--- src/rtl/mem_port_arbiter.sv ---
// Store/load arbiter in front of the data cache.
// Loads that miss are filled from backing memory and then answered.
module mem_port_arbiter #(
  parameter int STARVE_LIMIT = 3,
  parameter int TAG_W = 6
) (
  input  logic             clk,
  input  logic             rstn,
  input  logic             st_valid,
  output logic             st_ready,
  input  logic [31:0]      st_addr,
  input  logic [31:0]      st_data,
  input  logic             st_size,
  input  logic             ld_valid,
  output logic             ld_ready,
  input  logic [31:0]      ld_addr,
  input  logic             ld_size,
  input  logic [TAG_W-1:0] ld_tag,
  output logic             ld_resp_valid,
  output logic [31:0]      ld_resp_data,
  output logic [TAG_W-1:0] ld_resp_tag,
  output logic             c_memRead,
  output logic             c_memWrite,
  output logic [31:0]      c_addr,
  output logic [31:0]      c_data,
  output logic             c_size,
  input  logic [31:0]      c_lw_data,
  input  logic             c_miss,
  output logic             m_req,
  output logic [31:0]      m_addr,
  input  logic             m_ack,
  input  logic [31:0]      m_rdata
);

  localparam int SW = $clog2(STARVE_LIMIT + 2);
  localparam logic [SW-1:0] LIM = SW'(STARVE_LIMIT);

  typedef enum logic [2:0] {
    IDLE, ST_ISSUE, LD_ISSUE, LD_CHECK,
    MEM_WAIT, FILL, LD_RESP
  } state_t;

  state_t           state;
  logic [SW-1:0]    streak;
  logic [31:0]      addr_q;
  logic             size_q;
  logic [TAG_W-1:0] tag_q;
  logic             idle;
  logic             ld_win;

  function automatic logic [31:0] zext(
    input logic [31:0] d,
    input logic        sz
  );
    return sz ? {24'b0, d[7:0]} : {16'b0, d[15:0]};
  endfunction

  // A waiting load takes the port once stores have starved it long enough.
  assign idle     = rstn && (state == IDLE);
  assign ld_win   = ld_valid && (!st_valid || streak == LIM);
  assign ld_ready = idle && ld_win;
  assign st_ready = idle && st_valid && !ld_win;

  always_ff @(posedge clk or negedge rstn) begin
    if (!rstn) begin
      state         <= IDLE;
      streak        <= '0;
      addr_q        <= '0;
      size_q        <= 1'b0;
      tag_q         <= '0;
      ld_resp_valid <= 1'b0;
      ld_resp_data  <= '0;
      ld_resp_tag   <= '0;
      c_memRead     <= 1'b0;
      c_memWrite    <= 1'b0;
      c_addr        <= '0;
      c_data        <= '0;
      c_size        <= 1'b0;
      m_req         <= 1'b0;
      m_addr        <= '0;
    end else begin
      unique case (state)
        IDLE: begin
          if (!ld_valid || ld_ready)
            streak <= '0;
          else if (st_ready && streak != LIM)
            streak <= streak + 1'b1;
          if (ld_ready) begin
            state     <= LD_ISSUE;
            addr_q    <= ld_addr;
            size_q    <= ld_size;
            tag_q     <= ld_tag;
            c_memRead <= 1'b1;
            c_addr    <= ld_addr;
            c_size    <= ld_size;
          end else if (st_ready) begin
            state      <= ST_ISSUE;
            c_memWrite <= 1'b1;
            c_addr     <= st_addr;
            c_data     <= st_data;
            c_size     <= st_size;
          end
        end
        ST_ISSUE: begin
          c_memWrite <= 1'b0;
          state      <= IDLE;
        end
        LD_ISSUE: begin
          c_memRead <= 1'b0;
          state     <= LD_CHECK;
        end
        LD_CHECK: begin
          if (c_miss) begin
            m_req  <= 1'b1;
            m_addr <= addr_q;
            state  <= MEM_WAIT;
          end else begin
            ld_resp_valid <= 1'b1;
            ld_resp_data  <= zext(c_lw_data, size_q);
            ld_resp_tag   <= tag_q;
            state         <= LD_RESP;
          end
        end
        MEM_WAIT: begin
          if (m_ack) begin
            m_req      <= 1'b0;
            c_memWrite <= 1'b1;
            c_addr     <= addr_q;
            c_data     <= m_rdata;
            c_size     <= size_q;
            state      <= FILL;
          end
        end
        FILL: begin
          c_memWrite    <= 1'b0;
          ld_resp_valid <= 1'b1;
          ld_resp_data  <= zext(c_data, size_q);
          ld_resp_tag   <= tag_q;
          state         <= LD_RESP;
        end
        LD_RESP: begin
          ld_resp_valid <= 1'b0;
          state         <= IDLE;
        end
        default: state <= IDLE;
      endcase
    end
  end

endmodule
--- config.mk ---
export PLATFORM = ihp-sg13g2
export DESIGN_NAME = mem_port_arbiter
export DESIGN_NICKNAME = d
export VERILOG_FILES = /design/src/rtl/mem_port_arbiter.sv
export SDC_FILE = /design/constraint.sdc
export NUM_CORES = 1
export LEC_CHECK = 0
export ABC_AREA = 1
export CAP_MARGIN = 10
export CORE_MARGIN = 30
export CORE_UTILIZATION = 35
export DETAILED_ROUTE_END_ITERATION = 10
export DONT_BUFFER_PORTS = 1
export GPL_TIMING_DRIVEN = 0
export SYNTH_ARGS = -nofsm -noshare
export SYNTH_HDL_FRONTEND = slang
export SYNTH_SLANG_ARGS = --single-unit
--- constraint.sdc ---
create_clock -name clk -period 1.35 [get_ports clk]
set_clock_uncertainty 0.1 [all_clocks]
set_input_delay 0.2025 -clock clk [delete_from_list [all_inputs] [get_ports clk]]
set_output_delay 0.2025 -clock clk [all_outputs]
set_load 0.01 [all_outputs]
==> metrics, run 1 <==
worst path required time approximately 1.5 ns; vias in the first global route roughly 8000; leakage between 1000 and 1500 nW; Max clock buf depth 3; Buffers on Ports 0; GP Congestion between 0.5 and 0.6; Max H-tree Level 5; Worst Hold Slack -0.119 ns; top cell type's share of synthesized area a little over half; post-synthesis sequential area ratio roughly 55%; maximum vdd drop between 20000 and 25000 µV; Die Ht roughly 270 µm; status finished, violations left; post-route ant nets 0; Setup Viol. Count Final 112; Site Rows 54; grt total ovfl 0; R2R Setup Slk -0.37 ns; Crit Path Max Fanout 8; crit path DAT ~1.9 ns; 1st-pass router iterations 4; endpoints failing hold approximately 160; crit start category flop; R2R depth 16; DR iter-0 viols 732; final WL 49.3 mm; antenna violations before repair 0; drt wl/cell around 38 µm; die area ~0.071 mm²; later-pin clock latency in the skew report 0.38 ns; worst hold path class primary input to async pin; max-fanout violation count 1; Final Critical Period about 1.7 ns; Via density 6.21; Initial Utilization about 36%; clock sink total about 170; max cap viols 0; TritonCTS clock tree built; worst setup margin -0.367 ns; worst r2r src state[0]; kind of critical path flop to flop; Ys Warns 1; Area contributors post-synth dfrbpq_1 (55%), nand2_1 (16%), o21ai_1 (9.9%); Synth cell types 27; worst slew pin tran ~0.24 ns; FF+latch count, synth approximately 170; CP Capture Type flop; slew margin rel. roughly 90%; Placement Cell Area 0.0155 mm²; Synth top cells by count nand2_1 (321), dfrbpq_1 (168), o21ai_1 (164); Total GRT Usage 8.87%; Worst Setup SP state[0]; CP Capture Point addr_q[13]; Syn Area/Cell ~16 µm²; Final Slew Violations 0; cell area power density 1140 mW/mm²; area of the mapped netlist ~0.015 mm²; # diodes 0; largest area contributor in the netlist dfrbpq_1; achievable frequency between 0.5 and 0.6 GHz; reg2reg end addr_q[13]; Clock transition at path regs 0.03 ns; Well Taps 0; Via Count roughly 8000; Core Area approximately 0.042 mm²; failing checks hold timing, fanout limit, setup timing; total negative slack -27.68 ns; P&R area growth vs syn 48.2%; # fillers about 2200; Final #Nets 1460; Ports roughly 320; final period utilization 127%; top-count cell post-synth nand2_1; first-pass GRT wire length just under 70 mm; area occupied by multi-input gates around 0.0056 mm²; Clock Root Buffer buf_8; register area between 0.008 and 0.009 mm²; Top FF cell, synth dfrbpq_1; Die X 267 µm; post-route cell area roughly 0.022 mm²; hpwl dp 35.3 mm; Post-Syn Instances ~960; RSZ-0062 raised after global routing yes; share of post-route cells with drive strength above 1 a little over a fifth; largest net degree at the start of global routing about 160; total CTS buffers ~50; Remaining DRCs 0
-- routing by layer --
layer | wire (µm) | vias to the layer above | global-route usage, %
Metal1 | - | 3843 | -
Metal2 | 25400 | 3802 | 22.2
Metal3 | 20600 | 376 | 13.3
Metal4 | 3310 | 2 | 1.06
Metal5 | 39 | - | 0
-- cells in the final DEF (no fill, tap or decap), types with 20 or more instances in the layout --
cell type	n
nand2b_1	48
buf_16	57
dfrbpq_1	165
buf_8	77
dlygate4sd3_1	146
buf_1	69
nand2_2	77
buf_2	23
inv_1	59
nand2_1	276
buf_4	20
o21ai_1	164
nand3_1	35
-- worst min path at each step --
stage	start	end	slack (ns)
after detailed placement	streak[2]	streak[2]	0.17
after floorplan	streak[2]	streak[2]	0.15
after global routing	c_miss	ld_resp_data[8]	0.002
final	rstn	c_data[13]	-0.12
after CTS	st_valid	addr_q[0]	-0.0005
after global placement	streak[2]	streak[2]	0.17
-- metrics by stage --
stage	util, %	setup WS, ns	instances	hold slack [ns]	power (mW)
global route	52.7	-0.485	1292	0.00225	26.5
detailed placement	36.8	-1.06	1029	0.169	16.9
global placement	35.8	-0.395	970	0.167	16.5
finish	52.7	-0.367	1292	-0.119	25.3
floorplan	-	0.0700	970	0.154	14.8
CTS	51.6	-0.302	1286	-0.000541	24.9
-- final cells by class --
cell class,count,area share [%]
flip-flops and latches,168,37.1
multi-input cells,652,25.4
repair buffers,271,22.3
clock buffers,49,6.78
plain buffers,72,5.98
inverters,56,1.66
tie cells,16,0.523
clock inverters,8,0.196
-- sequential cells by signal, indices dropped and copies added, names as in the netlist --
name and cells:
c_addr 32, ld_resp_data 16, ld_resp_valid 1, streak 3, ld_resp_tag 6, addr_q 32, m_addr 32, c_memWrite 1
tag_q 6, c_data 32, size_q 1, m_req 1, state 3, c_size 1, c_memRead 1
-- repair_timing --
| action | in CTS | in global routing |
|---|---|---|
| gates cloned | 0 | 0 |
| endpoints found under the setup margin | 167 | 163 |
| setup buffers | 65 | 16 |
| pin swaps | 68 | 17 |
| resized for setup | 259 | 69 |
| hold buffers | 145 | 1 |
| endpoints found under the hold margin | 127 | 2 |
-- cells by family after synthesis --
kind of cell | after synthesis | synth area share, %
buffers and inverters | 134 | 8.68
muxes | 1 | 0.121
and+or+nand+nor | 466 | 24.7
AOI/OAI and AO/OA | 185 | 11.4
DFF | 168 | 55.0
other | 1 | 0.0485
-- where the power goes --
part | internal [mW] | switching (mW)
combinational | 4.75 | 3.63
sequential | 10.0 | 1.63
clock | 3.53 | 1.68
-- critical path, stage by stage, from the launching register on --
cell,delay (ns)
dfrbpq_2,0.19
nor2_2,0.08
nand2_2,0.08
nor2b_2,0.09
buf_8,0.10
nand3_1,0.12
buf_4,0.14
buf_16,0.08
buf_16,0.07
inv_16,0.03
buf_1,0.10
buf_16,0.10
buf_16,0.07
buf_16,0.07
buf_16,0.07
buf_1,0.07
o21ai_1,0.05
Note: power is estimated with default switching activity, not from simulation.
==> run 2: changes to the inputs <==
Settings changed: CELL_PAD_IN_SITES_DETAIL_PLACEMENT set to 0, CELL_PAD_IN_SITES_GLOBAL_PLACEMENT set to 2, PLACE_DENSITY_LB_ADDON set to 0.1.
==> metrics, run 2 (same netlist as run 1, synthesis figures left out) <==
status finished, violations left; failing checks hold timing, fanout limit, setup timing; achievable frequency between 0.6 and 0.7 GHz; highest-count cells in the layout ignoring fill and taps nand2_1 (233), dfrbpq_1 (165), o21ai_1 (164); largest net degree at the start of global routing ~170; Ports 315; final period utilization 121%; crit path DAT about 1.8 ns; RSZ-0062 raised after global routing yes; Via Count 7446; post-route cell area 0.0225 mm²; Worst Hold Slack -0.0953 ns; Max H-tree Level 5; crit start category flop; worst path required time roughly 1.5 ns; hpwl dp between 30 and 40 mm; Net Sw Power between 7 and 8 mW; Clk network pwr share roughly 21%; wire length on Metal2 roughly 25 mm; worst slew pin tran approximately 0.44 ns; max-fanout violation count 2; Comb pwr share between 30% and 40%; Placement Cell Area between 0.015 and 0.02 mm²; Clock Root Buffer buf_8; Clock transition at path regs ~0.03 ns; Core Area between 0.04 and 0.05 mm²; max cap viols 0; # diodes 0; final instance count without filler cells approximately 1300; antenna violations before repair 0; Via density between 5 and 6; Remaining DRCs 0; Die Ht about 270 µm; Buffers on Ports 0; Initial Utilization between 30% and 40%; P&R area growth vs syn 50.4%; leakage 1450 nW; Setup Viol. Count Final 86; GP Congestion 0.558; Final #Nets 1463; share of post-route cells with drive strength above 1 ~25%; die area slightly above 0.07 mm²; Metal3 wire len approximately 23 mm; worst hold path class primary input to async pin; maximum vdd drop between 20000 and 25000 µV; Site Rows 54; vias in the first global route 8041; DR iter-0 viols 380; Switching Share between 20% and 30%; CP Capture Type flop; Total GRT Usage ~8.8%; Metal4 wire len about 860 µm; drt wl/cell ~38 µm; kind of critical path flop to flop; first-pass GRT wire length approximately 70 mm; Max clock buf depth 3; 1st-pass router iterations 6; Crit Path Max Fanout 8; later-pin clock latency in the skew report 0.37 ns; DP Cell Count 1029; final WL approximately 49 mm; worst setup margin -0.280 ns; cell internal pwr 18.4 mW; commonest non-fill, non-tap cell in the layout nand2_1; TritonCTS clock tree built; Final Slew Violations 0; Sequential Power Share between 40% and 50%; grt total ovfl 0; Die X around 270 µm; total CTS buffers just under 50; endpoints failing hold 51; Final Critical Period about 1.6 ns; clock sink total 168; slew margin rel. between 80% and 90%; cell area power density 1130 mW/mm²; post-route ant nets 0; Well Taps 0
run 2: cell count changes in the layout (fill, tap and decap cells not counted), sizes merged:
cell	before	now
dlygate4sd3	146	151
buf	246	244
run 2: layer usage:
| metal | up-vias | part of all wire, % | global-route usage (%) |
|---|---|---|---|
| Metal2 | 3480 | 51 | 20.7 |
| Metal3 | 117 | 48 | 15.0 |
| Metal1 | 3847 | - | - |
| Metal4 | 2 | 1.8 | 0.132 |
| Metal5 | - | 0.070 | 0 |
run 2: path summary, 6_finish.rpt:
check / startpoint / end / slack (ns) / depth (start not counted)
max: state[0] / c_addr[2] / -0.28 / 17
min: rstn / m_addr[28] / -0.1 / 0
max reg2reg: state[0] / c_addr[2] / -0.28 / 17
min reg2reg: streak[2] / streak[2] / 0.18 / 2
max in group asynchronous: rstn / addr_q[20] / 0.49 / 1
min in group clk: st_addr[10] / c_addr[10] / 0 / 6
run 2: layout make-up:
class	instances	area [µm²]
repair buffers	274	5080
clock buffers	49	1500
plain buffers	72	1330
inverters	56	381
multi-input cells	652	5820
tie cells	16	116
clock inverters	8	43.5
flip-flops and latches	168	8240
fillers	2326	19600
run 2: power by group through the flow:
stage	sequential (mW)	clock, mW	combinational [mW]
CTS	11.8	5.32	7.90
detailed placement	11.8	0	5.18
global placement	11.8	0	4.81
floorplan	11.0	0	3.77
global route	11.9	5.53	9.18
finish	11.7	5.24	8.45
run 2: through the flow:
| step | utilization [%] | worst slack (ns) | hold slack (ns) | TNS, ns | power (mW) |
|---|---|---|---|---|---|
| finish | 53.4 | -0.280 | -0.0953 | -17.07 | 25.4 |
| global route | 53.4 | -0.381 | -0.0424 | -29.91 | 26.7 |
| CTS | 51.6 | -0.343 | -0.0559 | -17.52 | 25.0 |
| detailed placement | 36.8 | -1.07 | 0.173 | -106.66 | 17.0 |
| global placement | 35.8 | -0.406 | 0.167 | -39.94 | 16.6 |
| floorplan | - | 0.0700 | 0.154 | 0 | 14.8 |
run 2: critical path, stage by stage (launching register included):
cell      delay, ns
dfrbpq_2       0.19
nor2_2         0.08
nand2_2        0.07
nor2b_2        0.08
buf_8          0.09
nand3_1        0.07
buf_4          0.10
buf_8          0.08
buf_8          0.07
nand2_2        0.03
nor2_2         0.05
nor2_2         0.09
buf_8          0.12
inv_16         0.04
buf_16         0.08
buf_16         0.08
nand2_2        0.04
nand2_2        0.05
run 2: timing repair:
item,4_1_cts,5_1_grt
gates resized for setup,254,124
pin swaps,30,76
hold buffers,148,3
hold endpoints to repair,129,8
setup buffers,62,26
setup endpoints to repair,167,162
==> run 3: changes to the inputs <==
Settings changed: MAX_ROUTING_LAYER set to Metal4, PLACE_DENSITY_LB_ADDON 0.1 to 0.12.
==> metrics, run 3 (same netlist as run 1, synthesis figures left out) <==
status finished, violations left; Clock Root Buffer buf_8; Ports ~320; worst r2r src state[0]; # fillers 2350; Max clock buf depth 3; failing checks hold timing, fanout limit, setup timing; 1st-pass router iterations 6; Worst Setup SP state[0]; largest net degree at the start of global routing between 150 and 200; leakage approximately 1500 nW; vias in the first global route around 8000; clock sink total between 150 and 200; Crit Path Max Fanout 4; final period utilization 120%; share of post-route cells with drive strength above 1 a little under a quarter; Setup Viol. Count Final 95; drt wl/cell around 37 µm; crit start category flop; Buffers on Ports 0; antenna violations before repair 0; Remaining DRCs 0; worst path bufs/invs 8; worst setup margin -0.264 ns; DR iter-0 viols 321; hpwl dp about 36 mm; R2R Setup Slk -0.26 ns; area occupied by multi-input gates 0.00580 mm²; P&R area growth vs syn 48.9%; Die X between 200 and 300 µm; # diodes 0; commonest non-fill, non-tap cell in the layout nand2_1; total power 25.3 mW; TritonCTS clock tree built; crit path DAT 1.77 ns; final core utilization between 50% and 60%; Well Taps 0; grt total ovfl 0; reg2reg end c_addr[7]; Top delay family on crit path buffers and inverters; maximum vdd drop about 35000 µV; worst hold path class primary input to async pin; Core Area around 0.042 mm²; worst slew pin tran approximately 0.28 ns; Initial Utilization 35.5%; highest-count cells in the layout ignoring fill and taps nand2_1 (230), dfrbpq_1 (165), o21ai_1 (164); first-pass GRT wire length roughly 68 mm; CP peak stage delay around 0.19 ns; Die Ht 267 µm; GP Congestion between 0.6 and 0.7; achievable frequency 0.620 GHz; Via Count around 7400; max-fanout violation count 1; max cap viols 0; Final Slew Violations 0; CP Capture Type flop; cell area power density between 1000 and 1500 mW/mm²; die area between 0.07 and 0.08 mm²; final WL around 48 mm; kind of critical path flop to flop; Clock transition at path regs 0.03 ns; register area ~0.0082 mm²; Final #Nets ~1500; Site Rows 54; slew margin rel. about nine tenths; total CTS buffers a little under 50; R2R depth 18; slowest stage cell, crit path dfrbpq_2; post-route cell area 0.0223 mm²; Total GRT Usage between 10% and 20%; RSZ-0062 raised after global routing yes; post-route ant nets 0; endpoints failing hold about 150; Via density approximately 5.7; Final Critical Period about 1.6 ns; worst path required time about 1.5 ns; Placement Cell Area roughly 0.016 mm²; Max H-tree Level 5; Worst Hold Slack -0.125 ns; CP cell instances nor2_2 -> nand2_2 -> nor2b_2 -> buf_8 -> nand3_1 -> buf_4 -> buf_8 -> buf_16 -> buf_16 -> buf_16 -> buf_16 -> buf_4 -> nand2_1 -> nand2_1 -> nand2_1 -> nand2_2 -> nand2_2 -> nand2_2; later-pin clock latency in the skew report between 0.3 and 0.4 ns
==> run 3: timing repair <==
action | in CTS | in global routing
hold endpoints to repair | 139 | 2
hold buffers | 153 | 1
pin swaps | 21 | 78
setup buffers | 61 | 29
resized for setup | 201 | 144
setup endpoints to repair | 167 | 154
==> run 3: worst max-delay path by stage <==
stage                       to  slack (ns)  depth (start not counted)
floorplan            c_addr[0]        0.07                         13
global placement     c_addr[9]       -0.26                         11
detailed placement  c_data[11]       -1.13                         12
CTS                   ld_ready       -0.36                         11
global route         c_data[2]       -0.37                         13
finish               c_addr[7]       -0.26                         18
==> run 3: through the flow <==
step                      TNS [ns]  instances  worst slack, ns
final                       -18.71       1295           -0.264
after detailed placement   -116.17       1029            -1.13
after global routing        -28.59       1295           -0.375
after global placement      -26.25        970           -0.265
after CTS                   -22.94       1275           -0.356
after floorplan                  0        970           0.0700
==> run 3: routing by layer <==
metal	wire length, µm	GRT usage [%]	part of all wire [%]
Metal2	24300	19.9	51
Metal3	23000	15.0	48
Metal4	811	0.161	1.7
Metal5	0	-	0
==> run 3: area by class of cell <==
class	count	area share [%]
inverters	56	1.70
multi-input cells	652	26.0
tie cells	16	0.521
plain buffers	72	5.76
flip-flops and latches	168	36.9
repair buffers	274	22.1
clock inverters	8	0.195
clock buffers	49	6.75
==> run 3: power by group <==
group          switching (mW)  total (mW)  internal (mW)
Sequential               1.61        11.7           10.0
Combinational            3.60        8.42           4.82
Clock                    1.70        5.24           3.53
Total                    6.92        25.3           18.4
